Note: the PDK is modified. The flow below ran on IHP SG13G2 with a modified .lib file, in which the cells' delays, pin capacitances and power were randomly rescaled. The results are therefore not those of the original IHP SG13G2. The other PDK files (.lef, .gds, wire RC) are unchanged.

[src/rtl/fir_pkg.sv]
// rtl/fir_pkg.sv - shared widths, FSM states and Q1.15 round/saturate helper for the FIR MAC engine
package fir_pkg;

  localparam int DATA_WIDTH = 16;
  localparam int IDX_WIDTH  = 7;
  // Widest accumulator any legal tap count can need (128 taps)
  localparam int ACC_MAX    = 2 * DATA_WIDTH + IDX_WIDTH;

  typedef enum logic [1:0] {IDLE, MAC, DRAIN, OUT} fir_state_e;

  // Full-precision products plus enough guard bits to sum n_taps of them
  function automatic int acc_width(input int n_taps);
    return 2 * DATA_WIDTH + $clog2(n_taps);
  endfunction

  // Round half up at the Q1.15 point, then clamp to the signed 16-bit range
  function automatic logic [DATA_WIDTH-1:0] sat_round_q15(input logic signed [ACC_MAX-1:0] acc);
    logic signed [ACC_MAX:0] sum;
    logic signed [ACC_MAX:0] hi;
    logic signed [ACC_MAX:0] lo;
    hi  = (ACC_MAX+1)'(2 ** (DATA_WIDTH - 1) - 1);
    lo  = ~hi;
    sum = (ACC_MAX+1)'(acc) + (ACC_MAX+1)'(2 ** (DATA_WIDTH - 2));
    sum = sum >>> (DATA_WIDTH - 1);
    if (sum > hi) begin
      return {1'b0, {(DATA_WIDTH-1){1'b1}}};
    end else if (sum < lo) begin
      return {1'b1, {(DATA_WIDTH-1){1'b0}}};
    end
    return sum[DATA_WIDTH-1:0];
  endfunction

endpackage

[src/rtl/fir_mac_engine_if.sv]
// rtl/fir_mac_engine_if.sv - sample stream, tap ROM port and result stream of the FIR MAC engine
interface fir_mac_engine_if;
  import fir_pkg::*;

  logic [DATA_WIDTH-1:0] i_sample;
  logic                  i_valid;
  logic                  o_ready;
  logic [IDX_WIDTH-1:0]  o_idx;
  logic [DATA_WIDTH-1:0] i_tap;
  logic [DATA_WIDTH-1:0] o_result;
  logic                  o_valid;
  logic                  i_ready;

  // Engine side
  modport slave (
    input  i_sample, i_valid, i_tap, i_ready,
    output o_ready, o_idx, o_result, o_valid
  );

  // Source, ROM and sink side
  modport master (
    output i_sample, i_valid, i_tap, i_ready,
    input  o_ready, o_idx, o_result, o_valid
  );

endinterface

[src/rtl/fir_sample_ring.sv]
// rtl/fir_sample_ring.sv - delay line of the last N_TAPS samples with registered read k back from newest
module fir_sample_ring #(
  parameter int N_TAPS     = 16,
  parameter int DATA_WIDTH = 16,
  parameter int PTR_W      = (N_TAPS > 1) ? $clog2(N_TAPS) : 1
) (
  input  logic                  clk,
  input  logic                  rst,
  input  logic                  wr_en,
  input  logic [DATA_WIDTH-1:0] wr_data,
  input  logic                  rd_en,
  input  logic [PTR_W-1:0]      rd_off,
  output logic [DATA_WIDTH-1:0] rd_data
);

  localparam logic [PTR_W:0]   N_EXT = (PTR_W+1)'(N_TAPS);
  localparam logic [PTR_W-1:0] LAST  = PTR_W'(N_TAPS - 1);

  logic [DATA_WIDTH-1:0] mem [N_TAPS];
  logic [PTR_W-1:0]      wr_ptr;
  logic [PTR_W:0]        rd_sum;
  logic [PTR_W-1:0]      rd_addr;

  // newest - k modulo N_TAPS; newest sits one behind wr_ptr, bias by N to stay non-negative
  always_comb begin
    rd_sum = {1'b0, wr_ptr} + N_EXT - (PTR_W+1)'(1) - {1'b0, rd_off};
    if (rd_sum >= N_EXT) begin
      rd_sum = rd_sum - N_EXT;
    end
    rd_addr = rd_sum[PTR_W-1:0];
  end

  // Sample storage, wrapping write pointer and read register; reset zeroes history
  always_ff @(posedge clk or posedge rst) begin
    if (rst) begin
      for (int i = 0; i < N_TAPS; i++) begin
        mem[i] <= '0;
      end
      wr_ptr  <= '0;
      rd_data <= '0;
    end else begin
      if (wr_en) begin
        mem[wr_ptr] <= wr_data;
        wr_ptr      <= (wr_ptr == LAST) ? '0 : wr_ptr + PTR_W'(1);
      end
      if (rd_en) begin
        rd_data <= mem[rd_addr];
      end
    end
  end

endmodule

[src/rtl/fir_mac_engine.sv]
// rtl/fir_mac_engine.sv - sequential MAC FIR core: one sample in, N_TAPS ROM-driven MACs, one Q1.15 result out
module fir_mac_engine
  import fir_pkg::*;
#(
  parameter int N_TAPS = 16
) (
  input  logic           i_clk,
  input  logic           i_rst,
  fir_mac_engine_if.slave bus
);

  localparam int ACC_WIDTH = acc_width(N_TAPS);
  localparam int PTR_W     = (N_TAPS > 1) ? $clog2(N_TAPS) : 1;
  localparam logic [IDX_WIDTH-1:0] K_LAST = IDX_WIDTH'(N_TAPS - 1);

  fir_state_e                   state;
  fir_state_e                   state_next;
  logic                         run_q;
  logic                         accept;
  logic [IDX_WIDTH-1:0]         k;
  logic                         mac_q;
  logic [DATA_WIDTH-1:0]        dsample;
  logic signed [2*DATA_WIDTH-1:0] product;
  logic signed [ACC_WIDTH-1:0]  acc;
  logic signed [ACC_WIDTH-1:0]  acc_next;
  logic [DATA_WIDTH-1:0]        result_q;

  // Handshake only once out of reset and idle; run_q holds o_ready low the first cycle
  assign accept = (state == IDLE) && run_q && bus.i_valid;

  fir_sample_ring #(
    .N_TAPS     (N_TAPS),
    .DATA_WIDTH (DATA_WIDTH),
    .PTR_W      (PTR_W)
  ) u_ring (
    .clk     (i_clk),
    .rst     (i_rst),
    .wr_en   (accept),
    .wr_data (bus.i_sample),
    .rd_en   (state == MAC),
    .rd_off  (k[PTR_W-1:0]),
    .rd_data (dsample)
  );

  // Tap and delayed sample both arrive one cycle after the index was issued
  assign product  = $signed(bus.i_tap) * $signed(dsample);
  assign acc_next = acc + (mac_q ? ACC_WIDTH'(product) : '0);
  assign bus.o_result = result_q;

  // FSM state register
  always_ff @(posedge i_clk or posedge i_rst) begin
    if (i_rst) begin
      state <= IDLE;
    end else begin
      state <= state_next;
    end
  end

  // Next-state and handshake/index outputs
  always_comb begin
    state_next  = state;
    bus.o_ready = 1'b0;
    bus.o_valid = 1'b0;
    bus.o_idx   = '0;
    unique case (state)
      IDLE: begin
        bus.o_ready = run_q;
        if (accept) begin
          state_next = MAC;
        end
      end
      MAC: begin
        bus.o_idx = k;
        if (k == K_LAST) begin
          state_next = DRAIN;
        end
      end
      DRAIN: begin
        state_next = OUT;
      end
      OUT: begin
        bus.o_valid = 1'b1;
        if (bus.i_ready) begin
          state_next = IDLE;
        end
      end
      default: begin
        state_next = IDLE;
      end
    endcase
  end

  // Tap counter, product-valid pipe, accumulator and result register
  always_ff @(posedge i_clk or posedge i_rst) begin
    if (i_rst) begin
      run_q    <= 1'b0;
      k        <= '0;
      mac_q    <= 1'b0;
      acc      <= '0;
      result_q <= '0;
    end else begin
      run_q <= 1'b1;
      mac_q <= (state == MAC);
      if (accept) begin
        k   <= '0;
        acc <= '0;
      end else begin
        acc <= acc_next;
        if (state == MAC) begin
          k <= k + IDX_WIDTH'(1);
        end
      end
      if (state == DRAIN) begin
        result_q <= sat_round_q15(ACC_MAX'(acc_next));
      end
    end
  end

endmodule

[src/flat_wrapper.sv]
// flat-port wrapper written by rule: the top's interface ports become plain ports
module fir_mac_engine_flat import fir_pkg::*;
#(
  parameter int N_TAPS = 16
)
  (i_clk, i_rst, bus_i_sample, bus_i_valid, bus_i_tap, bus_i_ready, bus_o_ready, bus_o_idx, bus_o_result, bus_o_valid);
  fir_mac_engine_if bus_i ();
  input  logic i_clk;
  input  logic i_rst;
  input wire logic [$bits(bus_i.i_sample)-1:0] bus_i_sample;
  input wire logic [$bits(bus_i.i_valid)-1:0] bus_i_valid;
  input wire logic [$bits(bus_i.i_tap)-1:0] bus_i_tap;
  input wire logic [$bits(bus_i.i_ready)-1:0] bus_i_ready;
  output wire logic [$bits(bus_i.o_ready)-1:0] bus_o_ready;
  output wire logic [$bits(bus_i.o_idx)-1:0] bus_o_idx;
  output wire logic [$bits(bus_i.o_result)-1:0] bus_o_result;
  output wire logic [$bits(bus_i.o_valid)-1:0] bus_o_valid;
  assign bus_i.i_sample = bus_i_sample;
  assign bus_i.i_valid = bus_i_valid;
  assign bus_i.i_tap = bus_i_tap;
  assign bus_i.i_ready = bus_i_ready;
  assign bus_o_ready = bus_i.o_ready;
  assign bus_o_idx = bus_i.o_idx;
  assign bus_o_result = bus_i.o_result;
  assign bus_o_valid = bus_i.o_valid;
  fir_mac_engine #(.N_TAPS(N_TAPS)) u_core (.i_clk(i_clk), .i_rst(i_rst), .bus(bus_i));
endmodule
[config.mk]
export PLATFORM = ihp-sg13g2
export DESIGN_NAME = fir_mac_engine_flat
export DESIGN_NICKNAME = d
export VERILOG_FILES = /design/src/rtl/fir_pkg.sv /design/src/rtl/fir_mac_engine_if.sv /design/src/rtl/fir_sample_ring.sv /design/src/rtl/fir_mac_engine.sv /design/src/flat_wrapper.sv
export SDC_FILE = /design/constraint.sdc
export NUM_CORES = 1
export LEC_CHECK = 0
export ABC_AREA = 0
export BUFFER_PORTS_ARGS = -buffer_cell sg13g2_buf_2
export CAP_MARGIN = 20
export CORE_MARGIN = 22
export CORE_UTILIZATION = 54
export DETAILED_ROUTE_END_ITERATION = 6
export LIB_FILES = /design/modified/sg13g2_stdcell_typ_1p20V_25C.lib
export PLACE_DENSITY_LB_ADDON = 0.12
export SLEW_MARGIN = 5
export SYNTH_ARGS = -nofsm -noshare
export SYNTH_HDL_FRONTEND = slang
export SYNTH_SLANG_ARGS = --single-unit
[constraint.sdc]
create_clock -name i_clk -period 11.65 [get_ports i_clk]
set_clock_uncertainty 0.05 [all_clocks]
set_input_delay 1.165 -clock i_clk [delete_from_list [all_inputs] [get_ports i_clk]]
set_output_delay 1.165 -clock i_clk [all_outputs]
set_load 0.01 [all_outputs]
[ihp-sg13g2_excerpts/config.mk]
# From ihp-sg13g2/config.mk (excerpt)
# The design's config.mk overrides what is set with ?=.
export DONT_USE_CELLS += \
sg13g2_lgcp_1 \
sg13g2_sighold \
sg13g2_slgcp_1 \
sg13g2_dfrbp_2
export MIN_ROUTING_LAYER    ?= Metal2
export MAX_ROUTING_LAYER    ?= Metal5
[ihp-sg13g2_excerpts/tech.lef]
# From ihp-sg13g2/lef/sg13g2_tech.lef (excerpt)
LAYER Metal1
  TYPE ROUTING ;
  DIRECTION HORIZONTAL ;
  PITCH 0.42 ;
  WIDTH 0.16 ;
END Metal1
LAYER Metal2
  TYPE ROUTING ;
  DIRECTION VERTICAL ;
  PITCH 0.48 ;
  WIDTH 0.20 ;
END Metal2
LAYER Metal3
  TYPE ROUTING ;
  DIRECTION HORIZONTAL ;
  PITCH 0.42 ;
  WIDTH 0.20 ;
END Metal3
LAYER Metal4
  TYPE ROUTING ;
  DIRECTION VERTICAL ;
  PITCH 0.48 ;
  WIDTH 0.20 ;
END Metal4
LAYER Metal5
  TYPE ROUTING ;
  DIRECTION HORIZONTAL ;
  PITCH 0.42 ;
  WIDTH 0.20 ;
END Metal5
# From ihp-sg13g2/lef/sg13g2_stdcell.lef (excerpt)
SITE CoreSite
  CLASS CORE ;
  SIZE 0.48 BY 3.78 ;
END CoreSite
[ihp-sg13g2_excerpts/setRC.tcl]
# From ihp-sg13g2/setRC.tcl (excerpt)
# Resistance in kohm and capacitance in pF, per um of wire. Final timing uses extracted values instead.
set_layer_rc -layer Metal2 -resistance 2.53519E-03 -capacitance 1.69121E-04
set_layer_rc -layer Metal3 -resistance 1.54329E-03 -capacitance 1.82832E-04
set_layer_rc -layer Metal4 -resistance 6.31424E-04 -capacitance 1.66454E-04
set_layer_rc -layer Metal5 -resistance 6.84051E-04 -capacitance 8.57431E-05
set_wire_rc -signal -resistance 2.07259E-03 -capacitance 1.73072E-04
set_wire_rc -clock -resistance 2.48603E-03 -capacitance 1.44812E-04
[ihp-sg13g2_excerpts/modified/cells.lib]
/* modified .lib: these are not the original PDK's values */
/* Excerpt of the modified library that the flow read. It holds, for a selection of cell families,
   the type with the most instances after synthesis of the first run. It also covers part of the
   worst setup path after layout of the first run. Delay tables are given for some arcs of that
   path, cut to the rows and columns near its slews and loads. Where several tables fit an arc's
   edges, the slowest sets its delay; tables that set no delay on this path are left out. Further
   tables are examples, with their first few index points only. Other cells, attributes and tables
   are omitted. */
/* /design/modified/sg13g2_stdcell_typ_1p20V_25C.lib (modified) */
library (sg13g2_stdcell_typ_1p20V_25C) {
  delay_model : table_lookup;
  capacitive_load_unit (1,pf);
  leakage_power_unit : "1pW";
  time_unit : "1ns";
  voltage_unit : "1V";
  nom_voltage : 1.2;
  power_lut_template (POWER_7x7ds1) {
    variable_1 : input_transition_time;
    variable_2 : total_output_net_capacitance;
  }
  lu_table_template (TIMING_DELAY_7x7ds1) {
    variable_1 : input_net_transition;
    variable_2 : total_output_net_capacitance;
  }
  power_lut_template (passive_POWER_7x1ds1) {
    variable_1 : input_transition_time;
  }
  cell (sg13g2_a21oi_1) {
    area : 9.072;
    cell_leakage_power : 193.466;
    pin (Y) {
      direction : "output";
      function : "!((A1*A2)+B1)";
      timing () {
        related_pin : "A2";
        timing_sense : negative_unate;
        timing_type : combinational;
        cell_rise (TIMING_DELAY_7x7ds1) {
          index_1 ("0.0186, 0.0966");
          index_2 ("0.001, 0.0234, 0.039");
          values ( \
            "0.042308, 0.143567, 0.213134", \
            "0.0640059, 0.16912, 0.238796" \
          );
        }
      }
    }
    pin (A1) {
      direction : "input";
      capacitance : 0.00247141;
      rise_capacitance : 0.00244845;
      fall_capacitance : 0.00249437;
    }
    pin (A2) {
      direction : "input";
      capacitance : 0.00250058;
      rise_capacitance : 0.00253857;
      fall_capacitance : 0.00246259;
    }
    pin (B1) {
      direction : "input";
      capacitance : 0.0023602;
      rise_capacitance : 0.00241802;
      fall_capacitance : 0.00230239;
    }
  }
  cell (sg13g2_and2_1) {
    area : 9.072;
    cell_leakage_power : 176.141;
    pin (X) {
      direction : "output";
      function : "(A*B)";
      timing () {
        related_pin : "A";
        timing_sense : positive_unate;
        timing_type : combinational;
        cell_rise (TIMING_DELAY_7x7ds1) {
          index_1 ("0.0186, 0.0966, 0.174, 0.3294");
          index_2 ("0.001, 0.0234, 0.039");
          values ( \
            "0.0470712, 0.0959082, 0.126937", \
            "0.0699259, 0.119454, 0.150429", \
            "0.0849238, 0.135038, 0.166174", \
            "0.106121, 0.158307, 0.189268" \
          );
        }
      }
    }
    pin (A) {
      direction : "input";
      capacitance : 0.00236458;
      rise_capacitance : 0.00236626;
      fall_capacitance : 0.00236289;
    }
    pin (B) {
      direction : "input";
      capacitance : 0.00235859;
      rise_capacitance : 0.00240823;
      fall_capacitance : 0.00230895;
    }
  }
  cell (sg13g2_buf_1) {
    area : 7.2576;
    cell_leakage_power : 115.833;
    pin (X) {
      direction : "output";
      function : "A";
      timing () {
        related_pin : "A";
        timing_sense : positive_unate;
        timing_type : combinational;
        cell_rise (TIMING_DELAY_7x7ds1) {
          index_1 ("0.0186, 0.0966, 0.174, 0.3294");
          index_2 ("0.001, 0.0234, 0.039");
          values ( \
            "0.0367787, 0.0853331, 0.117579", \
            "0.061401, 0.110429, 0.142727", \
            "0.0768031, 0.126376, 0.158614", \
            "0.0983519, 0.150001, 0.182178" \
          );
        }
      }
    }
    pin (A) {
      direction : "input";
      capacitance : 0.00212759;
      rise_capacitance : 0.00215517;
      fall_capacitance : 0.00210001;
    }
  }
  cell (sg13g2_dfrbpq_1) {
    area : 48.9888;
    cell_leakage_power : 459.464;
    pin (Q) {
      direction : "output";
      function : "IQ";
      timing () {
        related_pin : "CLK";
        timing_sense : non_unate;
        timing_type : rising_edge;
        cell_rise (TIMING_DELAY_7x7ds1) {
          index_1 ("0.0186, 0.0966");
          index_2 ("0.001, 0.0234");
          values ( \
            "0.090661, 0.128502", \
            "0.112452, 0.150627" \
          );
        }
      }
    }
    pin (CLK) {
      direction : "input";
      capacitance : 0.00252041;
      rise_capacitance : 0.00270211;
      fall_capacitance : 0.00230842;
      internal_power () {
        rise_power (passive_POWER_7x1ds1) {
          index_1 ("0.0186, 0.0966, 0.174");
          values ( \
            "0.0124829, 0.0120464, 0.0120762" \
          );
        }
      }
    }
    pin (D) {
      direction : "input";
      capacitance : 0.00129185;
      rise_capacitance : 0.00128267;
      fall_capacitance : 0.00130105;
    }
    pin (RESET_B) {
      direction : "input";
      capacitance : 0.00462886;
      rise_capacitance : 0.0046379;
      fall_capacitance : 0.00462133;
    }
    ff (IQ,IQN) {
      clear : "RESET_B'";
      clocked_on : "CLK";
      next_state : "D";
    }
  }
  cell (sg13g2_inv_1) {
    area : 5.4432;
    cell_leakage_power : 79.384;
    pin (Y) {
      direction : "output";
      function : "!(A)";
      timing () {
        related_pin : "A";
        timing_sense : negative_unate;
        timing_type : combinational;
        cell_rise (TIMING_DELAY_7x7ds1) {
          index_1 ("0.0186, 0.0966, 0.174");
          index_2 ("0.001, 0.0234");
          values ( \
            "0.0164518, 0.0679175", \
            "0.0318667, 0.101903", \
            "0.0395674, 0.128824" \
          );
        }
      }
    }
    pin (A) {
      direction : "input";
      capacitance : 0.00209324;
      rise_capacitance : 0.00213102;
      fall_capacitance : 0.00205547;
    }
  }
  cell (sg13g2_mux2_1) {
    area : 18.144;
    cell_leakage_power : 401.533;
    pin (X) {
      direction : "output";
      function : "(!S*A0)+(S*A1)";
      timing () {
        related_pin : "A0";
        timing_sense : positive_unate;
        timing_type : combinational;
        cell_rise (TIMING_DELAY_7x7ds1) {
          index_1 ("0.0186, 0.0966");
          index_2 ("0.001, 0.0234");
          values ( \
            "0.0738744, 0.139909", \
            "0.107082, 0.173428" \
          );
        }
      }
      internal_power () {
        related_pin : "S";
        rise_power (POWER_7x7ds1) {
          index_1 ("0.0186, 0.0966, 0.174");
          index_2 ("0.001, 0.0234, 0.039");
          values ( \
            "0.00726142, 0.0075659, 0.0075879", \
            "0.00718834, 0.00747738, 0.0075241", \
            "0.00716338, 0.00739578, 0.00744506" \
          );
        }
      }
    }
    pin (A0) {
      direction : "input";
      capacitance : 0.00183516;
      rise_capacitance : 0.00186319;
      fall_capacitance : 0.00180713;
    }
    pin (A1) {
      direction : "input";
      capacitance : 0.00190384;
      rise_capacitance : 0.00193175;
      fall_capacitance : 0.00187593;
    }
    pin (S) {
      direction : "input";
      capacitance : 0.0033332;
      rise_capacitance : 0.00336375;
      fall_capacitance : 0.00330266;
    }
  }
  cell (sg13g2_nand2_1) {
    area : 7.2576;
    cell_leakage_power : 90.9951;
    pin (Y) {
      direction : "output";
      function : "!(A*B)";
    }
    pin (A) {
      direction : "input";
      capacitance : 0.0024819;
      rise_capacitance : 0.00251777;
      fall_capacitance : 0.00244603;
    }
    pin (B) {
      direction : "input";
      capacitance : 0.00256118;
      rise_capacitance : 0.00266259;
      fall_capacitance : 0.00245977;
    }
  }
  cell (sg13g2_nand3_1) {
    area : 9.072;
    pin (Y) {
      direction : "output";
      function : "!(A*B*C)";
      timing () {
        related_pin : "C";
        timing_sense : negative_unate;
        timing_type : combinational;
        cell_fall (TIMING_DELAY_7x7ds1) {
          index_1 ("0.0186, 0.0966");
          index_2 ("0.001, 0.0234");
          values ( \
            "0.0428633, 0.144385", \
            "0.0621697, 0.167822" \
          );
        }
      }
    }
    pin (A) {
      direction : "input";
      capacitance : 0.0024766;
      rise_capacitance : 0.00250754;
      fall_capacitance : 0.00244567;
    }
    pin (B) {
      direction : "input";
      capacitance : 0.00258816;
      rise_capacitance : 0.00267882;
      fall_capacitance : 0.0024975;
    }
    pin (C) {
      direction : "input";
      capacitance : 0.00256209;
      rise_capacitance : 0.00266621;
      fall_capacitance : 0.00245796;
    }
  }
  cell (sg13g2_nor2_1) {
    area : 7.2576;
    cell_leakage_power : 111.947;
    pin (Y) {
      direction : "output";
      function : "!(A+B)";
    }
    pin (A) {
      direction : "input";
      capacitance : 0.00237173;
      rise_capacitance : 0.0023495;
      fall_capacitance : 0.00239396;
    }
    pin (B) {
      direction : "input";
      capacitance : 0.00227687;
      rise_capacitance : 0.00233436;
      fall_capacitance : 0.00221937;
    }
  }
  cell (sg13g2_nor3_2) {
    area : 16.3296;
    pin (Y) {
      direction : "output";
      function : "!(A+B+C)";
      timing () {
        related_pin : "B";
        timing_sense : negative_unate;
        timing_type : combinational;
        cell_rise (TIMING_DELAY_7x7ds1) {
          index_1 ("0.0186, 0.0966, 0.174");
          index_2 ("0.001, 0.0468");
          values ( \
            "0.051758, 0.215516", \
            "0.0713949, 0.23879", \
            "0.083044, 0.25974" \
          );
        }
      }
    }
    pin (A) {
      direction : "input";
      capacitance : 0.00449256;
      rise_capacitance : 0.00444125;
      fall_capacitance : 0.00454387;
    }
    pin (B) {
      direction : "input";
      capacitance : 0.0044864;
      rise_capacitance : 0.00448512;
      fall_capacitance : 0.00448768;
    }
    pin (C) {
      direction : "input";
      capacitance : 0.00434604;
      rise_capacitance : 0.00447966;
      fall_capacitance : 0.00421242;
    }
  }
  cell (sg13g2_o21ai_1) {
    area : 9.072;
    cell_leakage_power : 112.71;
    pin (Y) {
      direction : "output";
      function : "!((A1+A2)*B1)";
      timing () {
        related_pin : "A2";
        timing_sense : negative_unate;
        timing_type : combinational;
        cell_rise (TIMING_DELAY_7x7ds1) {
          index_1 ("0.0186, 0.0966");
          index_2 ("0.001, 0.0234");
          values ( \
            "0.0345054, 0.127655", \
            "0.0518595, 0.148675" \
          );
        }
      }
    }
    pin (A1) {
      direction : "input";
      capacitance : 0.00242752;
      rise_capacitance : 0.00249421;
      fall_capacitance : 0.00236082;
    }
    pin (A2) {
      direction : "input";
      capacitance : 0.00240523;
      rise_capacitance : 0.00253983;
      fall_capacitance : 0.00227064;
    }
    pin (B1) {
      direction : "input";
      capacitance : 0.00231093;
      rise_capacitance : 0.00237573;
      fall_capacitance : 0.00224614;
    }
  }
  cell (sg13g2_or2_1) {
    area : 9.072;
    cell_leakage_power : 97.6607;
    pin (X) {
      direction : "output";
      function : "(A+B)";
    }
    pin (A) {
      direction : "input";
      capacitance : 0.00199969;
      rise_capacitance : 0.00199203;
      fall_capacitance : 0.00200733;
    }
    pin (B) {
      direction : "input";
      capacitance : 0.00186067;
      rise_capacitance : 0.00190266;
      fall_capacitance : 0.00181867;
    }
  }
  cell (sg13g2_or3_1) {
    area : 12.7008;
    pin (X) {
      direction : "output";
      function : "(A+B+C)";
      timing () {
        related_pin : "B";
        timing_sense : positive_unate;
        timing_type : combinational;
        cell_rise (TIMING_DELAY_7x7ds1) {
          index_1 ("0.0186, 0.0966");
          index_2 ("0.001, 0.0234, 0.039");
          values ( \
            "0.0371641, 0.0771918, 0.103298", \
            "0.060507, 0.100909, 0.127033" \
          );
        }
      }
    }
    pin (A) {
      direction : "input";
      capacitance : 0.00210133;
      rise_capacitance : 0.0021099;
      fall_capacitance : 0.00209276;
    }
    pin (B) {
      direction : "input";
      capacitance : 0.00204738;
      rise_capacitance : 0.00207715;
      fall_capacitance : 0.00201761;
    }
    pin (C) {
      direction : "input";
      capacitance : 0.00194649;
      rise_capacitance : 0.00202451;
      fall_capacitance : 0.00186849;
    }
  }
  cell (sg13g2_tiehi) {
    area : 7.2576;
    cell_leakage_power : 54.0015;
    pin (L_HI) {
      direction : "output";
      function : "1";
    }
  }
  cell (sg13g2_xnor2_1) {
    area : 14.5152;
    cell_leakage_power : 229.825;
    pin (Y) {
      direction : "output";
      function : "!(A^B)";
      timing () {
        related_pin : "A";
        timing_sense : positive_unate;
        timing_type : combinational;
        when : "B";
        cell_fall (TIMING_DELAY_7x7ds1) {
          index_1 ("0.0186, 0.0966");
          index_2 ("0.001, 0.0234");
          values ( \
            "0.0669214, 0.157873", \
            "0.10033, 0.191472" \
          );
        }
      }
      internal_power () {
        related_pin : "B";
        rise_power (POWER_7x7ds1) {
          index_1 ("0.0186, 0.0966");
          index_2 ("0.001, 0.0234, 0.039");
          values ( \
            "0.00747738, 0.0074463, 0.00727666", \
            "0.00716042, 0.00730861, 0.0072726" \
          );
        }
      }
    }
    pin (A) {
      direction : "input";
      capacitance : 0.00444121;
      rise_capacitance : 0.00446743;
      fall_capacitance : 0.00441499;
    }
    pin (B) {
      direction : "input";
      capacitance : 0.00401976;
      rise_capacitance : 0.00403659;
      fall_capacitance : 0.00400294;
    }
  }
}
# results with the modified .lib
# Word-level counts from Yosys, hierarchy flattened
# Index checks and enable logic that the tools add are counted.
[classes]
n_addsub = 8
mul = 1
order_cmp = 6
n_eq_ne = 8
mux = 25
bitwise_logic = 2
n_reduce_logical = 6
[op_table]
columns = ["op", "n"]
rows = [
  ["$bwmux 256", 1],
  ["$mux 16", 6],
  ["$mux 36", 2],
  ["$bmux 16 s4", 1],
  ["$demux 16 s4", 1],
  ["$add 36x16->37 const B", 1],
  ["$add 36x36->36", 1],
  ["$mul 16x16->32", 1],
  ["$gt 22x16->1 const B", 1],
  ["$lt 22x16->1 const B", 1],
  ["$mux 7", 3],
  ["$ge 5x5->1 const B", 3],
  ["$not 4->5", 2],
  ["$mux 4", 2],
  ["$pmux 2 s4", 1],
  ["$add 7x1->7 const B", 1],
  ["$eq 7x4->1 const B", 1],
  ["$mux 2", 3],
  ["$add 4x5->5 const B", 1],
  ["$lt 5x1->1 const B", 1],
  ["$mux 1", 5],
  ["$sub 5x1->5 const B", 1],
  ["$sub 5x4->5", 1],
  ["$add 4x1->4 const B", 1],
  ["10 further kinds", 14],
]
[word_totals]
register_bits = 339
inputBits = 36
out_inout_bits = 25
word_cells = 80

# Logic depth before layout (Yosys ltp)
# Gate-level depths: netlist of the first run.
[depth]
ltp_word = 9
mapped_depth = 52
depth_no_buf = 33

# By module
# A second synthesis of the first run with hierarchy kept.
[hier_totals]
cells_unflattened = 4789
hier_area_um2 = 63330.3
[modules_own_cells]
columns = ["module", "n_inst", "cells_per_inst", "area_each_um2", "seq_area_each_um2"]
rows = [
  ["fir_mac_engine", 1, 3577, 38540.8, 3086.3],
  ["fir_sample_ring", 1, 1212, 24789.5, 13520.9],
]

# Worst setup path after synthesis of the first run
# Ideal clock, no wire load.
[synth_path]
path_type = "in2reg"
startpoint = "in bus_i_tap[4]"
endpoint = "reg u_core.result_q[13], in the netlist u_core.bus.o_result[13]"
setup_ns = 0.067
t_arrival_ns = 4.544
t_required_ns = 11.533
path_slack_ns = 6.990
path_stages = 47
path_buffers = 14
cell_sequence = "buf_4 > nand2_1 > xnor2_1 > xnor2_1 > xnor2_1 > xnor2_1 > buf_2 > xnor2_1 > xnor2_1 > xnor2_1 > buf_2 > mux2_1 > a22oi_1 > buf_1 > o21ai_1 > a21o_1 > buf_1 > a221oi_1 > (+11 left out) > a21o_2 > buf_8 > a21oi_2 > o21ai_1 > a21o_1 > a21o_1 > a21o_1 > buf_4 > xor2_1 > nor3_2 > nand4_1 > o21ai_1 > buf_2 > nor3_2 > buf_8 > nor3_2 > buf_4 > a21o_1"
[synth_between]
elab_chain_cells = 9
word_cells_on_any_way = 11
cone_classes = "add/sub (2); mul (1); order compare (2); mux (6)"
[synth_rtl]
columns = ["item", "line_no", "source"]
rows = [
  ["start, declared", "flat_wrapper.sv:12", "input wire logic [$bits(bus_i.i_tap)-1:0] bus_i_tap;"],
  ["$mul 16x16->32 *", "fir_mac_engine.sv:46", "assign product = $signed(bus.i_tap) * $signed(dsample);"],
  ["$mux 36 *", "fir_mac_engine.sv:47", "assign acc_next = acc + (mac_q ? ACC_WIDTH'(product) : '0);"],
  ["$add 36x36->36 *", "fir_mac_engine.sv:47", ""],
  ["$add 36x16->37 *", "fir_pkg.sv:23", "sum = (ACC_MAX+1)'(acc) + (ACC_MAX+1)'(2 ** (DATA_WIDTH - 2));"],
  ["$lt 22x16->1", "fir_pkg.sv:27", "end else if (sum < lo) begin"],
  ["$mux 1", "fir_pkg.sv:27", ""],
  ["$mux 1", "fir_pkg.sv:25", "if (sum > hi) begin"],
  ["$mux 1", "fir_mac_engine.sv:113", "if (state == DRAIN) begin"],
  ["$mux 16 *", "fir_pkg.sv:30", "return sum[DATA_WIDTH-1:0];"],
  ["end signal, assigned", "fir_mac_engine.sv:114", "result_q <= sat_round_q15(ACC_MAX'(acc_next));"],
  ["end, declared", "fir_mac_engine.sv:26", "logic [DATA_WIDTH-1:0] result_q;"],
]
# Mark *: on every way between the ends. The rest lies on a longest branch, timed or not. The select of a mux whose other input is x is not followed.
# A chain may end at the register's enable or synchronous reset.

# Worst setup path after layout of the first run
[layout_path]
startpoint = "in bus_i_tap[1]"
endpoint = "reg u_core.result_q[7], in the netlist u_core.bus.o_result[7]"
# Same word-level chain as after synthesis.

# Cells and area after synthesis of the first run, for the excerpt's cell types
[synth_cells_by_type]
columns = ["cell_type", "n", "total_area_um2"]
rows = [
  ["nand2_1", 514, 3730.4],
  ["buf_1", 459, 3331.2],
  ["xnor2_1", 435, 6314.1],
  ["dfrbpq_1", 339, 16607.2],
  ["o21ai_1", 314, 2848.6],
  ["mux2_1", 288, 5225.5],
  ["nor2_1", 270, 1959.6],
  ["a21oi_1", 216, 1959.6],
  ["and2_1", 112, 1016.1],
  ["nand3_1", 107, 970.7],
  ["inv_1", 93, 506.2],
  ["or2_1", 66, 598.8],
  ["or3_1", 16, 203.2],
  ["nor3_2", 6, 98.0],
  ["tiehi", 1, 7.3],
  ["types not in the excerpt (23)", 1025, 14578.8],
  ["all cells", 4261, 59955.1],
]

# Cell delays on the worst setup path of the routed design of the first run
# Extracted parasitics: loads include the wires, and delays are computed at the effective capacitance, not at the whole load.
[layout_launch]
path_type = "in2reg"
port_arrival_ns = 1.1650
[layout_arcs]
columns = ["cell_type", "pins", "edges", "wire_delay_in_ns", "in_slew_ns", "fanout", "load_pF", "cell_delay_ns"]
rows = [
  ["buf_2", "A->X", "rise->rise", 0.0000, 0.0001, 6, 0.0494, 0.0881],
  ["buf_1", "A->X", "rise->rise", 0.0026, 0.0796, 6, 0.0216, 0.1009],
  ["buf_1", "A->X", "rise->rise", 0.0002, 0.0707, 7, 0.0277, 0.1108],
  ["buf_1", "A->X", "rise->rise", 0.0004, 0.0880, 8, 0.0317, 0.1244],
  ["and2_1", "A->X", "rise->rise", 0.0005, 0.0998, 3, 0.0108, 0.0922],
  ["nand3_1", "C->Y", "rise->fall", 0.0001, 0.0402, 3, 0.0131, 0.1035],
  ["xor2_1", "B->X", "fall->fall", 0.0002, 0.1022, 1, 0.0047, 0.1166],
  ["xnor2_1", "B->Y", "fall->rise", 0.0000, 0.0571, 3, 0.0145, 0.1349],
  ["xnor2_1", "B->Y", "rise->rise", 0.0002, 0.1426, 4, 0.0167, 0.1798],
  ["xor2_1", "A->X", "rise->rise", 0.0001, 0.1632, 1, 0.0053, 0.1462],
  ["xnor2_1", "B->Y", "rise->rise", 0.0000, 0.0760, 3, 0.0121, 0.1284],
  ["xnor2_1", "A->Y", "rise->rise", 0.0001, 0.1258, 2, 0.0128, 0.1525],
  ["(+13 left out)", "-", "-", "-", "-", "-", "-", "-"],
  ["o21ai_1", "A1->Y", "rise->fall", 0.0001, 0.0673, 2, 0.0075, 0.0544],
  ["a21oi_1", "A2->Y", "fall->rise", 0.0001, 0.0384, 2, 0.0119, 0.0973],
  ["a21oi_1", "A1->Y", "rise->fall", 0.0002, 0.0945, 1, 0.0055, 0.0688],
  ["xnor2_1", "A->Y", "fall->fall", 0.0000, 0.0480, 3, 0.0129, 0.1277],
  ["or4_1", "A->X", "fall->fall", 0.0001, 0.0876, 3, 0.0175, 0.1638],
  ["nor3_2", "C->Y", "fall->rise", 0.0003, 0.0544, 3, 0.0172, 0.1048],
  ["nand4_1", "D->Y", "rise->fall", 0.0003, 0.1167, 2, 0.0078, 0.1265],
  ["o21ai_1", "A2->Y", "fall->rise", 0.0001, 0.0951, 6, 0.0221, 0.1427],
  ["buf_1", "A->X", "rise->rise", 0.0001, 0.1462, 6, 0.0284, 0.1307],
  ["a22oi_1", "B2->Y", "rise->fall", 0.0000, 0.0906, 3, 0.0224, 0.1247],
  ["nor3_2", "B->Y", "fall->rise", 0.0005, 0.1183, 1, 0.0057, 0.0920],
  ["or3_1", "B->X", "rise->rise", 0.0000, 0.0643, 1, 0.0029, 0.0542],
]
[layout_capture]
t_arrival_ns = 5.6920
t_required_ns = 11.7356
path_slack_ns = 6.0435

# results with the modified .lib
==> run summary, run 1 <==
## Status
- finished clean — result of the run

## STA
- 0 — pins over their fanout limit
- 68.4% — headroom to the max-slew limit
- 0 ns — Total Negative Setup Slacks
- 48.1% — fin crit share
- 0.794 ns — actual transition at the worst max-transition pin
- 178 MHz — maximum clock frequency
- 6.04 ns — final worst-path setup slack
- no — setup repair after global routing missed its margin
- 0 — final-report max-slew violation count
- 0 — Final Setup Violations
- 0 — Final Hold Violating Endpoints
- 5.61 ns — crit path time final

## Drt
- 5 — First-pass DRT Iterations
- 0 — drt drc
- 0 — DRT antenna net count
- 117 mm — total length of routed wires
- 27346 — routed via count
- 1220 — detailed router's first-iteration violation count
- 6.67 — vias per inst
- 28.6 µm — average routed wire per standard cell

## Synthesis
- 14.1 µm² — syn avg cell area
- 27.7% — area share of the largest cell type after synthesis
- 4261 — cells after synthesis
- 1 — Yosys Warn Count
- 27.7% — sequential-to-total area share from yosys stat
- sg13g2_dfrbpq_1 — cell type contributing the most total cell area after synthesis
- sg13g2_nand2_1, sg13g2_buf_1, sg13g2_xnor2_1, sg13g2_dfrbpq_1, sg13g2_o21ai_1 — commonest cells in the netlist
- 0.0600 mm² — Post-Syn Area
- sg13g2_nand2_1 — most frequent cell after synthesis
- 339 — Seq cells post-synth
- 4297 — Synthesized Nets
- sg13g2_dfrbpq_1, sg13g2_xnor2_1, sg13g2_mux2_1, sg13g2_nand2_1, sg13g2_buf_1 — Synth area leaders
- 38 — post-synth cell types
- sg13g2_dfrbpq_1 — Main synth FF type

## Clocking
- 0.20 ns — later-pin clock latency in the skew report
- sg13g2_buf_16 — CTS root buffer
- 0 — PostCTS Resize Cnt
- 3 — CTS HTree Levels
- 0 — Post-CTS Hold Fix Bufs
- 52 — number of buffers added by the clock tree synthesis step
- 339 — Sink Count
- 0.02 ns — Clock Pin Slew Worst Setup and Hold Paths
- 3 — maximum buffer depth of the clock tree
- done — CTS tree
- 0 — Post-CTS Setup Inserts

## Global routing
- 27228 — vias in the first global route
- 0 — overflow left after global routing
- 10.5% — overall track demand over capacity in global routing
- 0 — initial antenna violation count
- 181 mm — global-route wire length before repair
- 9 — pin count of the biggest net entering global routing

## Cells and area
- 54.9% — post-layout util
- 6172 — Filler Cells Inserted
- 0 — diode insertion count for antenna repair
- 0.351% — layout-stage area growth over the synthesis result
- 4102 — count of non-filler cells in the finished layout
- 4133 — Net count, final
- 3.44% — ratio of cells with drive above 1 in the final layout

## Worst setup path
- in2reg — WS Path Type
- compound AO/OA/AOI/OAI gates — Crit path max-delay family
- sg13g2_a221oi_1 — CP max-delay cell
- 0.43 ns — delay of the slowest critical-path stage
- 11.74 ns — Worst Path Required
- flip-flop — endpoint type of the worst setup path
- 5.69 ns — Data arrival, critical path
- input pin — launching element type of the critical path
- 5 — buffers and inverters on the worst path
- sg13g2_xnor2_1 — dominant cell type by count on the critical path
- 8 — critical-path maximum fanout

## Job
- 0 — count of max-cap constraint violations

## Die
- 377 µm — Die Y-Extent
- 87 — cell row count
- 61 — count of boundary I/O pins
- 54.7% — effective utilization at floorplan
- 377 µm — die width
- 0 — Tapcell Cnt
- 0.142 mm² — full die area
- 0.110 mm² — standard cell core area

## Placed design
- 60 — Port Buffers
- 5.84 ns — worst slack after detailed placement
- 93.4 mm — HPWL Detailed
- 0.484 — weighted congestion at the end of routability-driven global placement
- 4043 — DP Cell Count

## Min path
- reg2reg — type of the worst min-delay path

## Pwr
- 93.0 mW/mm² — pwr dens
- 0.00275 V — worst-case vdd ir drop
- 5.59 mW — Power, Total
- 3330 nW — total leakage power

worst reg2reg max path, delay by kind of cell, from the launching register on:
kind	cells	stage delay (ns)
simple gates	8	0.80
flops	1	0.10
xor+xnor	11	1.61
buf+inv	5	0.61
compound gates	13	1.58
state kept, by name (all words and copies together), names as in the netlist:
| register | count |
|---|---|
| u_core.u_ring.mem | 256 |
| u_core.k | 7 |
| u_core.bus.o_result | 16 |
| u_core.acc | 36 |
| u_core.state | 2 |
| u_core.u_ring.rd_data | 16 |
| u_core.run_q | 1 |
| u_core.mac_q | 1 |
| u_core.u_ring.wr_ptr | 4 |
final timing paths:
| kind | start | endpoint | slack, ns | cells past startpoint |
|---|---|---|---|---|
| setup / recovery | bus_i_tap[1] | u_core.bus.o_result[7] | 6.04 | 37 |
| hold / removal | u_core.bus.o_result[15] | u_core.bus.o_result[15] | 0.11 | 2 |
| setup reg to reg | u_core.u_ring.rd_data[2] | u_core.bus.o_result[7] | 6.81 | 37 |
| hold reg to reg | u_core.bus.o_result[15] | u_core.bus.o_result[15] | 0.11 | 2 |
| max in group asynchronous | i_rst | u_core.acc[22] | 9.47 | 8 |
| min in group asynchronous | i_rst | u_core.u_ring.mem[41] | 1.16 | 2 |
cell families after synthesis:
group           synth area share [%]
other cells                   0.0121
simple gates                    20.5
buf+inv                         9.87
mux                             13.8
xor+xnor                        15.0
flops                           27.7
compound gates                  13.1
metal layers:
metal   vias to the layer above  wire length [µm]  track usage (%)
Metal4                        2              3600            0.136
Metal5                        -                 7                0
Metal3                      523             52400             17.2
Metal1                    14241                 -                -
Metal2                    12580             61100             25.4
metrics by stage:
stage,area [µm²],hold WS [ns]
global route,60200,0.122
finish,60200,0.111
floorplan,60000,0.112
detailed placement,57600,0.107
CTS,60200,0.110
global placement,57600,0.107
layout by cell type (no fill, tap or decap), drive strengths merged:
master / instances
nor3: 61
tiehi: 1
nor2b: 41
nand3b: 20
and4: 12
or3: 16
nor2: 274
nor4: 21
or4: 10
buf: 457
o21ai: 314
and3: 19
nand3: 107
xor2: 185
and2: 112
a21oi: 221
nand2: 518
a22oi: 93
mux2: 288
or2: 66
a221oi: 53
nand4: 85
a21o: 93
nand2b: 87
mux4: 80
dfrbpq: 339
xnor2: 435
inv: 94
final cells by class:
type                            count  area [µm²]  share of cell area (%)
Clock buffer                       58        2610                    4.34
Timing Repair Buffer              399        3000                    4.99
Inverter                           93         506                   0.841
Sequential cell                   339       16600                    27.6
Clock inverter                      1        7.26                  0.0121
Tie cell                            1        7.26                  0.0121
Multi-Input combinational cell   3211       37400                    62.2
report_power, final:
group,switching [mW],total [mW],internal [mW]
Combinational,1.09,2.29,1.19
Sequential,0.0892,2.25,2.16
Clock,0.337,1.06,0.719
Total,1.52,5.59,4.07
(Power assumes the default switching activity.)
==> inputs of run 2 (changes only) <==
==> constraint.sdc (replaced) <==
create_clock -name i_clk -period 5.74 [get_ports i_clk]
set_clock_uncertainty 0.05 [all_clocks]
set_input_delay 0.574 -clock i_clk [delete_from_list [all_inputs] [get_ports i_clk]]
set_output_delay 0.574 -clock i_clk [all_outputs]
set_load 0.01 [all_outputs]
# results with the modified .lib
==> run 2 against run 1 <==
First-iteration DRC count is 9.3% higher. Setup slack worse by 5.4 ns. Sequential power is 100% higher. Critical path depth is 1 lower. Utilization hardly changed. Critical path type unchanged. Critical endpoint is now u_core.bus.o_result[4]. Largest cell class unchanged. Largest power group unchanged.
==> run summary, run 2 (same netlist as run 1, synthesis figures left out) <==
## Cells and area
- 0.0166 mm² — area occupied by registers
- 0 — diode insertion count for antenna repair
- sg13g2_nand2_1, sg13g2_xnor2_1, sg13g2_buf_1 — commonest cells after routing, fill and taps aside
- 4134 — Net count, final
- sg13g2_nand2_1 — leading cell type in the layout, fill and taps excluded
- 256 — flip-flop count of the largest register, all copies and words added
- 6073 — Filler Cells Inserted
- 0.363% — layout-stage area growth over the synthesis result
- 54.9% — post-layout util
- 0.0374 mm² — combined area of the multi-input logic cells
- u_core.u_ring.mem: 256 flops, u_core.acc: 36 flops — Regs by FF count
- 3.44% — ratio of cells with drive above 1 in the final layout
- u_core.u_ring.mem — register name with the most flops

## Worst setup path
- sg13g2_a221oi_1 — CP max-delay cell
- 8 — critical-path maximum fanout
- in2reg — WS Path Type
- input pin — launching element type of the critical path
- 0.34 ns — delay of the slowest critical-path stage
- 5.16 ns — Data arrival, critical path
- 4 — buffers and inverters on the worst path
- flip-flop — endpoint type of the worst setup path
- compound AO/OA/AOI/OAI gates — Crit path max-delay family
- sg13g2_xnor2_1 — dominant cell type by count on the critical path
- 5.82 ns — Worst Path Required

## Die
- 377 µm — die width
- 0.110 mm² — standard cell core area
- 0 — Tapcell Cnt
- 0.142 mm² — full die area
- 54.7% — effective utilization at floorplan
- 87 — cell row count
- 61 — count of boundary I/O pins
- 377 µm — Die Y-Extent

## Pwr
- 0.00614 V — worst-case vdd ir drop
- 189 mW/mm² — pwr dens
- 3.09 mW — reported net switching power
- 40.9% — power share of the combinational group
- 3340 nW — total leakage power
- 18.9% — share of power burned in the clock network
- 40.2% — power share of the sequential group
- 8.27 mW — Int Power
- 27.2% — switching fraction of total power

## Min path
- reg2reg — type of the worst min-delay path

## Global routing
- 27458 — vias in the first global route
- 9 — pin count of the biggest net entering global routing
- 0 — overflow left after global routing
- 183 mm — global-route wire length before repair
- 0 — initial antenna violation count
- 10.6% — overall track demand over capacity in global routing

## STA
- 0 — final-report max-slew violation count
- 0 — pins over their fanout limit
- 0.741 ns — actual transition at the worst max-transition pin
- 70.4% — headroom to the max-slew limit
- 5.08 ns — crit path time final
- no — setup repair after global routing missed its margin
- 0 — Final Setup Violations
- 0 ns — Total Negative Setup Slacks
- 0 — Final Hold Violating Endpoints
- 197 MHz — maximum clock frequency
- 88.5% — fin crit share

## Drt
- 61.4 mm — wire length the detailed router placed on Metal2
- 28.5 µm — average routed wire per standard cell
- 53.0 mm — WL Metal3
- 0 — drt drc
- 4 — First-pass DRT Iterations
- 27482 — routed via count
- 6.70 — vias per inst
- 2.72 mm — Metal4 wire len
- 0 — DRT antenna net count
- 117 mm — total length of routed wires
- 1333 — detailed router's first-iteration violation count

## Clocking
- 3 — CTS HTree Levels
- 0 — Post-CTS Setup Inserts
- sg13g2_buf_16 — CTS root buffer
- 0.21 ns — later-pin clock latency in the skew report
- 0 — PostCTS Resize Cnt
- 0 — Post-CTS Hold Fix Bufs
- 3 — maximum buffer depth of the clock tree
- 339 — Sink Count
- done — CTS tree
- 0.02 ns — Clock Pin Slew Worst Setup and Hold Paths
- 52 — number of buffers added by the clock tree synthesis step

## Status
- finished clean — result of the run

## Placed design
- 60 — Port Buffers
- 93.3 mm — HPWL Detailed
- 0.480 — weighted congestion at the end of routability-driven global placement

## Job
- 0 — count of max-cap constraint violations

## run 2: worst paths after layout
| path | cells past startpoint | to | start | slack [ns] |
|---|---|---|---|---|
| max in group asynchronous | 7 | u_core.acc[12] | i_rst | 4.29 |
| worst max-delay path | 36 | u_core.bus.o_result[4] | bus_i_tap[5] | 0.66 |
| worst min-delay path | 2 | u_core.bus.o_result[15] | u_core.bus.o_result[15] | 0.11 |
| worst min register to register | 2 | u_core.bus.o_result[15] | u_core.bus.o_result[15] | 0.11 |
| min in group asynchronous | 3 | u_core.u_ring.mem[128] | i_rst | 0.64 |
| worst max register to register | 36 | u_core.bus.o_result[4] | u_core.u_ring.rd_data[5] | 0.81 |
## run 2: routing by layer
layer	global-route usage (%)	share of wire, %
Metal2	25.9	52
Metal3	17.3	45
Metal4	0	2.3
Metal5	0	0
## run 2: worst min-delay path, delay by kind of cell, from the launching register on
family / cells / cell delay [ns]
flops: 1 / 0.10
compound gates: 1 / 0.02
simple gates: 1 / 0.02
## run 2: area by class of cell
cell class                 instances  share of cell area [%]
inverter                          93                   0.841
timing repair buffer             400                    5.01
clock inverter                     1                  0.0121
clock buffer                      58                    4.34
sequential                       339                    27.6
tie                                1                  0.0121
multi-input combinational       3211                    62.2
## run 2: stage by stage
step	instances	setup slack, ns	hold slack, ns	instance area, µm²	total power [mW]
floorplan	4261	1.11	0.112	60000	8.48
global placement	4044	0.556	0.108	57600	9.20
detailed placement	4044	0.482	0.110	57600	9.21
CTS	4103	0.698	0.113	60200	11.4
global route	4103	0.225	0.132	60200	11.9
finish	4103	0.659	0.114	60200	11.4
## run 2: power by group through the flow
stage	registers, mW	clock network [mW]	logic, mW
floorplan	4.53	0	3.95
global placement	4.59	0	4.61
detailed placement	4.59	0	4.62
CTS	4.57	2.15	4.64
global route	4.61	2.24	5.07
finish	4.57	2.15	4.64
==> inputs of run 3 (changes only) <==
--- a/config.mk
+++ b/config.mk
@@ -6,11 +6,11 @@
 export NUM_CORES = 1
 export LEC_CHECK = 0
 export ABC_AREA = 0
-export BUFFER_PORTS_ARGS = -buffer_cell sg13g2_buf_2
 export CAP_MARGIN = 20
 export CORE_MARGIN = 22
 export CORE_UTILIZATION = 54
 export DETAILED_ROUTE_END_ITERATION = 6
+export DONT_BUFFER_PORTS = 1
 export LIB_FILES = /design/modified/sg13g2_stdcell_typ_1p20V_25C.lib
 export PLACE_DENSITY_LB_ADDON = 0.12
 export SLEW_MARGIN = 5
# results with the modified .lib
==> run 3 against run 2 <==
Clock power hardly changed. Cell area is 2.1% lower. Maximum frequency is 5.0% higher. Total power is 1.2% lower. First-iteration DRC count is 7.7% higher. Largest cell class unchanged. Cell count is 3.9% lower. Routed wire length is 2.7% lower. Global-route usage is 0.37 points lower. Highest routed layer is now Metal5.
==> run summary, run 3 (same netlist as run 1, synthesis figures left out) <==
## Die
- 0 — Tapcell Cnt
- 377 µm — Die Y-Extent
- 61 — count of boundary I/O pins
- 54.7% — effective utilization at floorplan
- 87 — cell row count
- 0.110 mm² — standard cell core area
- 0.142 mm² — full die area
- 377 µm — die width

## Drt
- 114 mm — total length of routed wires
- 5 — First-pass DRT Iterations
- 0 — DRT antenna net count
- 6.82 — vias per inst
- 1435 — detailed router's first-iteration violation count
- 0 — drt drc
- 26892 — routed via count
- 28.9 µm — average routed wire per standard cell

## Global routing
- 177 mm — global-route wire length before repair
- 26596 — vias in the first global route
- 42 — pin count of the biggest net entering global routing
- 10.2% — overall track demand over capacity in global routing
- 0 — overflow left after global routing
- 0 — initial antenna violation count

## STA
- 4.84 ns — crit path time final
- 0.133 ns — post-route worst hold slack
- 0.502 ns — actual transition at the worst max-transition pin
- no — setup repair after global routing missed its margin
- 80.0% — headroom to the max-slew limit
- 0 — Final Hold Violating Endpoints
- 207 MHz — maximum clock frequency
- 0 — Final Setup Violations
- 84.3% — fin crit share
- 0 ns — Total Negative Setup Slacks
- 0 — pins over their fanout limit
- 0 — final-report max-slew violation count

## Job
- 0 — count of max-cap constraint violations

## Cells and area
- 3941 — count of non-filler cells in the finished layout
- u_core.u_ring.mem: 256 flops, u_core.acc: 36 flops — Regs by FF count
- 256 — flip-flop count of the largest register, all copies and words added
- u_core.u_ring.mem — register name with the most flops
- 6172 — Filler Cells Inserted
- sg13g2_nand2_1 — leading cell type in the layout, fill and taps excluded
- 0 — diode insertion count for antenna repair
- 53.8% — post-layout util
- -1.74% — layout-stage area growth over the synthesis result
- 0.0589 mm² — final instance area
- sg13g2_nand2_1, sg13g2_xnor2_1, sg13g2_dfrbpq_1 — commonest cells after routing, fill and taps aside
- 3973 — Net count, final
- 2.06% — ratio of cells with drive above 1 in the final layout

## Clocking
- 0 — Post-CTS Setup Inserts
- done — CTS tree
- 0 — PostCTS Resize Cnt
- sg13g2_buf_16 — CTS root buffer
- 52 — number of buffers added by the clock tree synthesis step
- 0.20 ns — later-pin clock latency in the skew report
- 0 — Post-CTS Hold Fix Bufs
- 339 — Sink Count
- 3 — maximum buffer depth of the clock tree
- 0.02 ns — Clock Pin Slew Worst Setup and Hold Paths
- 3 — CTS HTree Levels

## Pwr
- 191 mW/mm² — pwr dens
- 0.00761 V — worst-case vdd ir drop
- 3390 nW — total leakage power

## Worst setup path
- 8 — critical-path maximum fanout
- sg13g2_a221oi_1 — CP max-delay cell
- flip-flop — endpoint type of the worst setup path
- 0.40 ns — delay of the slowest critical-path stage
- 4.92 ns — Data arrival, critical path
- flip-flop — launching element type of the critical path
- reg2reg — WS Path Type
- 5.82 ns — Worst Path Required

## Placed design
- 0 — Port Buffers
- 0.476 — weighted congestion at the end of routability-driven global placement
- 3883 — DP Cell Count
- 89.4 mm — HPWL Detailed
- 0.0563 mm² — area post-placement

## Status
- finished clean — result of the run

## Min path
- reg2reg — type of the worst min-delay path

run 3: cell count changes in the layout (fill, tap and decap cells not counted):
cell	previous run	this run
sg13g2_buf_1	340	238
sg13g2_inv_2	1	0
sg13g2_buf_16	57	58
sg13g2_buf_8	1	0
sg13g2_buf_2	60	1
run 3: metal layers:
metal | track usage (%) | part of all wire (%) | routed length (µm)
Metal2 | 25.3 | 53 | 61000
Metal3 | 16.3 | 44 | 49900
Metal4 | 0.154 | 2.6 | 3010
Metal5 | 0 | 0.10 | 119
run 3: final timing paths:
check / startpoint / endpoint / slack, ns / depth (start not counted)
max: u_core.u_ring.rd_data[2] / u_core.bus.o_result[13] / 0.90 / 37
min: u_core.bus.o_result[15] / u_core.bus.o_result[15] / 0.13 / 2
max reg2reg: u_core.u_ring.rd_data[2] / u_core.bus.o_result[13] / 0.90 / 37
min reg2reg: u_core.bus.o_result[15] / u_core.bus.o_result[15] / 0.13 / 2
max in group asynchronous: i_rst / u_core.acc[10] / 4.01 / 8
min in group asynchronous: i_rst / u_core.u_ring.mem[57] / 0.53 / 1
run 3: worst max-delay path: cells and delay by family, from the launching register on:
kind | cells | cell delay [ns]
AO/OA/AOI/OAI | 16 | 1.92
XOR/XNOR | 8 | 1.30
buffers and inverters | 5 | 0.57
flip-flops | 1 | 0.14
AND/OR/NAND/NOR | 8 | 0.80
run 3: final cells by class:
| type | instances | area, µm² | share of cell area, % |
|---|---|---|---|
| Sequential cell | 339 | 16600 | 28.2 |
| Timing Repair Buffer | 239 | 1740 | 2.95 |
| Tie cell | 1 | 7.26 | 0.0123 |
| Inverter | 93 | 506 | 0.859 |
| Multi-Input combinational cell | 3211 | 37400 | 63.5 |
| Clock buffer | 58 | 2630 | 4.47 |
run 3: where the power goes:
group / switching [mW] / internal, mW
Sequential: 0.203 / 4.39
Combinational: 2.12 / 2.36
Clock: 0.678 / 1.47
Total: 3.00 / 8.22
run 3: per-stage QoR:
stage               setup WS [ns]  power [mW]
CTS                         0.856        11.2
floorplan                    1.11        8.48
global route                0.341        11.8
finish                      0.903        11.2
global placement            0.844        9.06
detailed placement          0.787        9.08
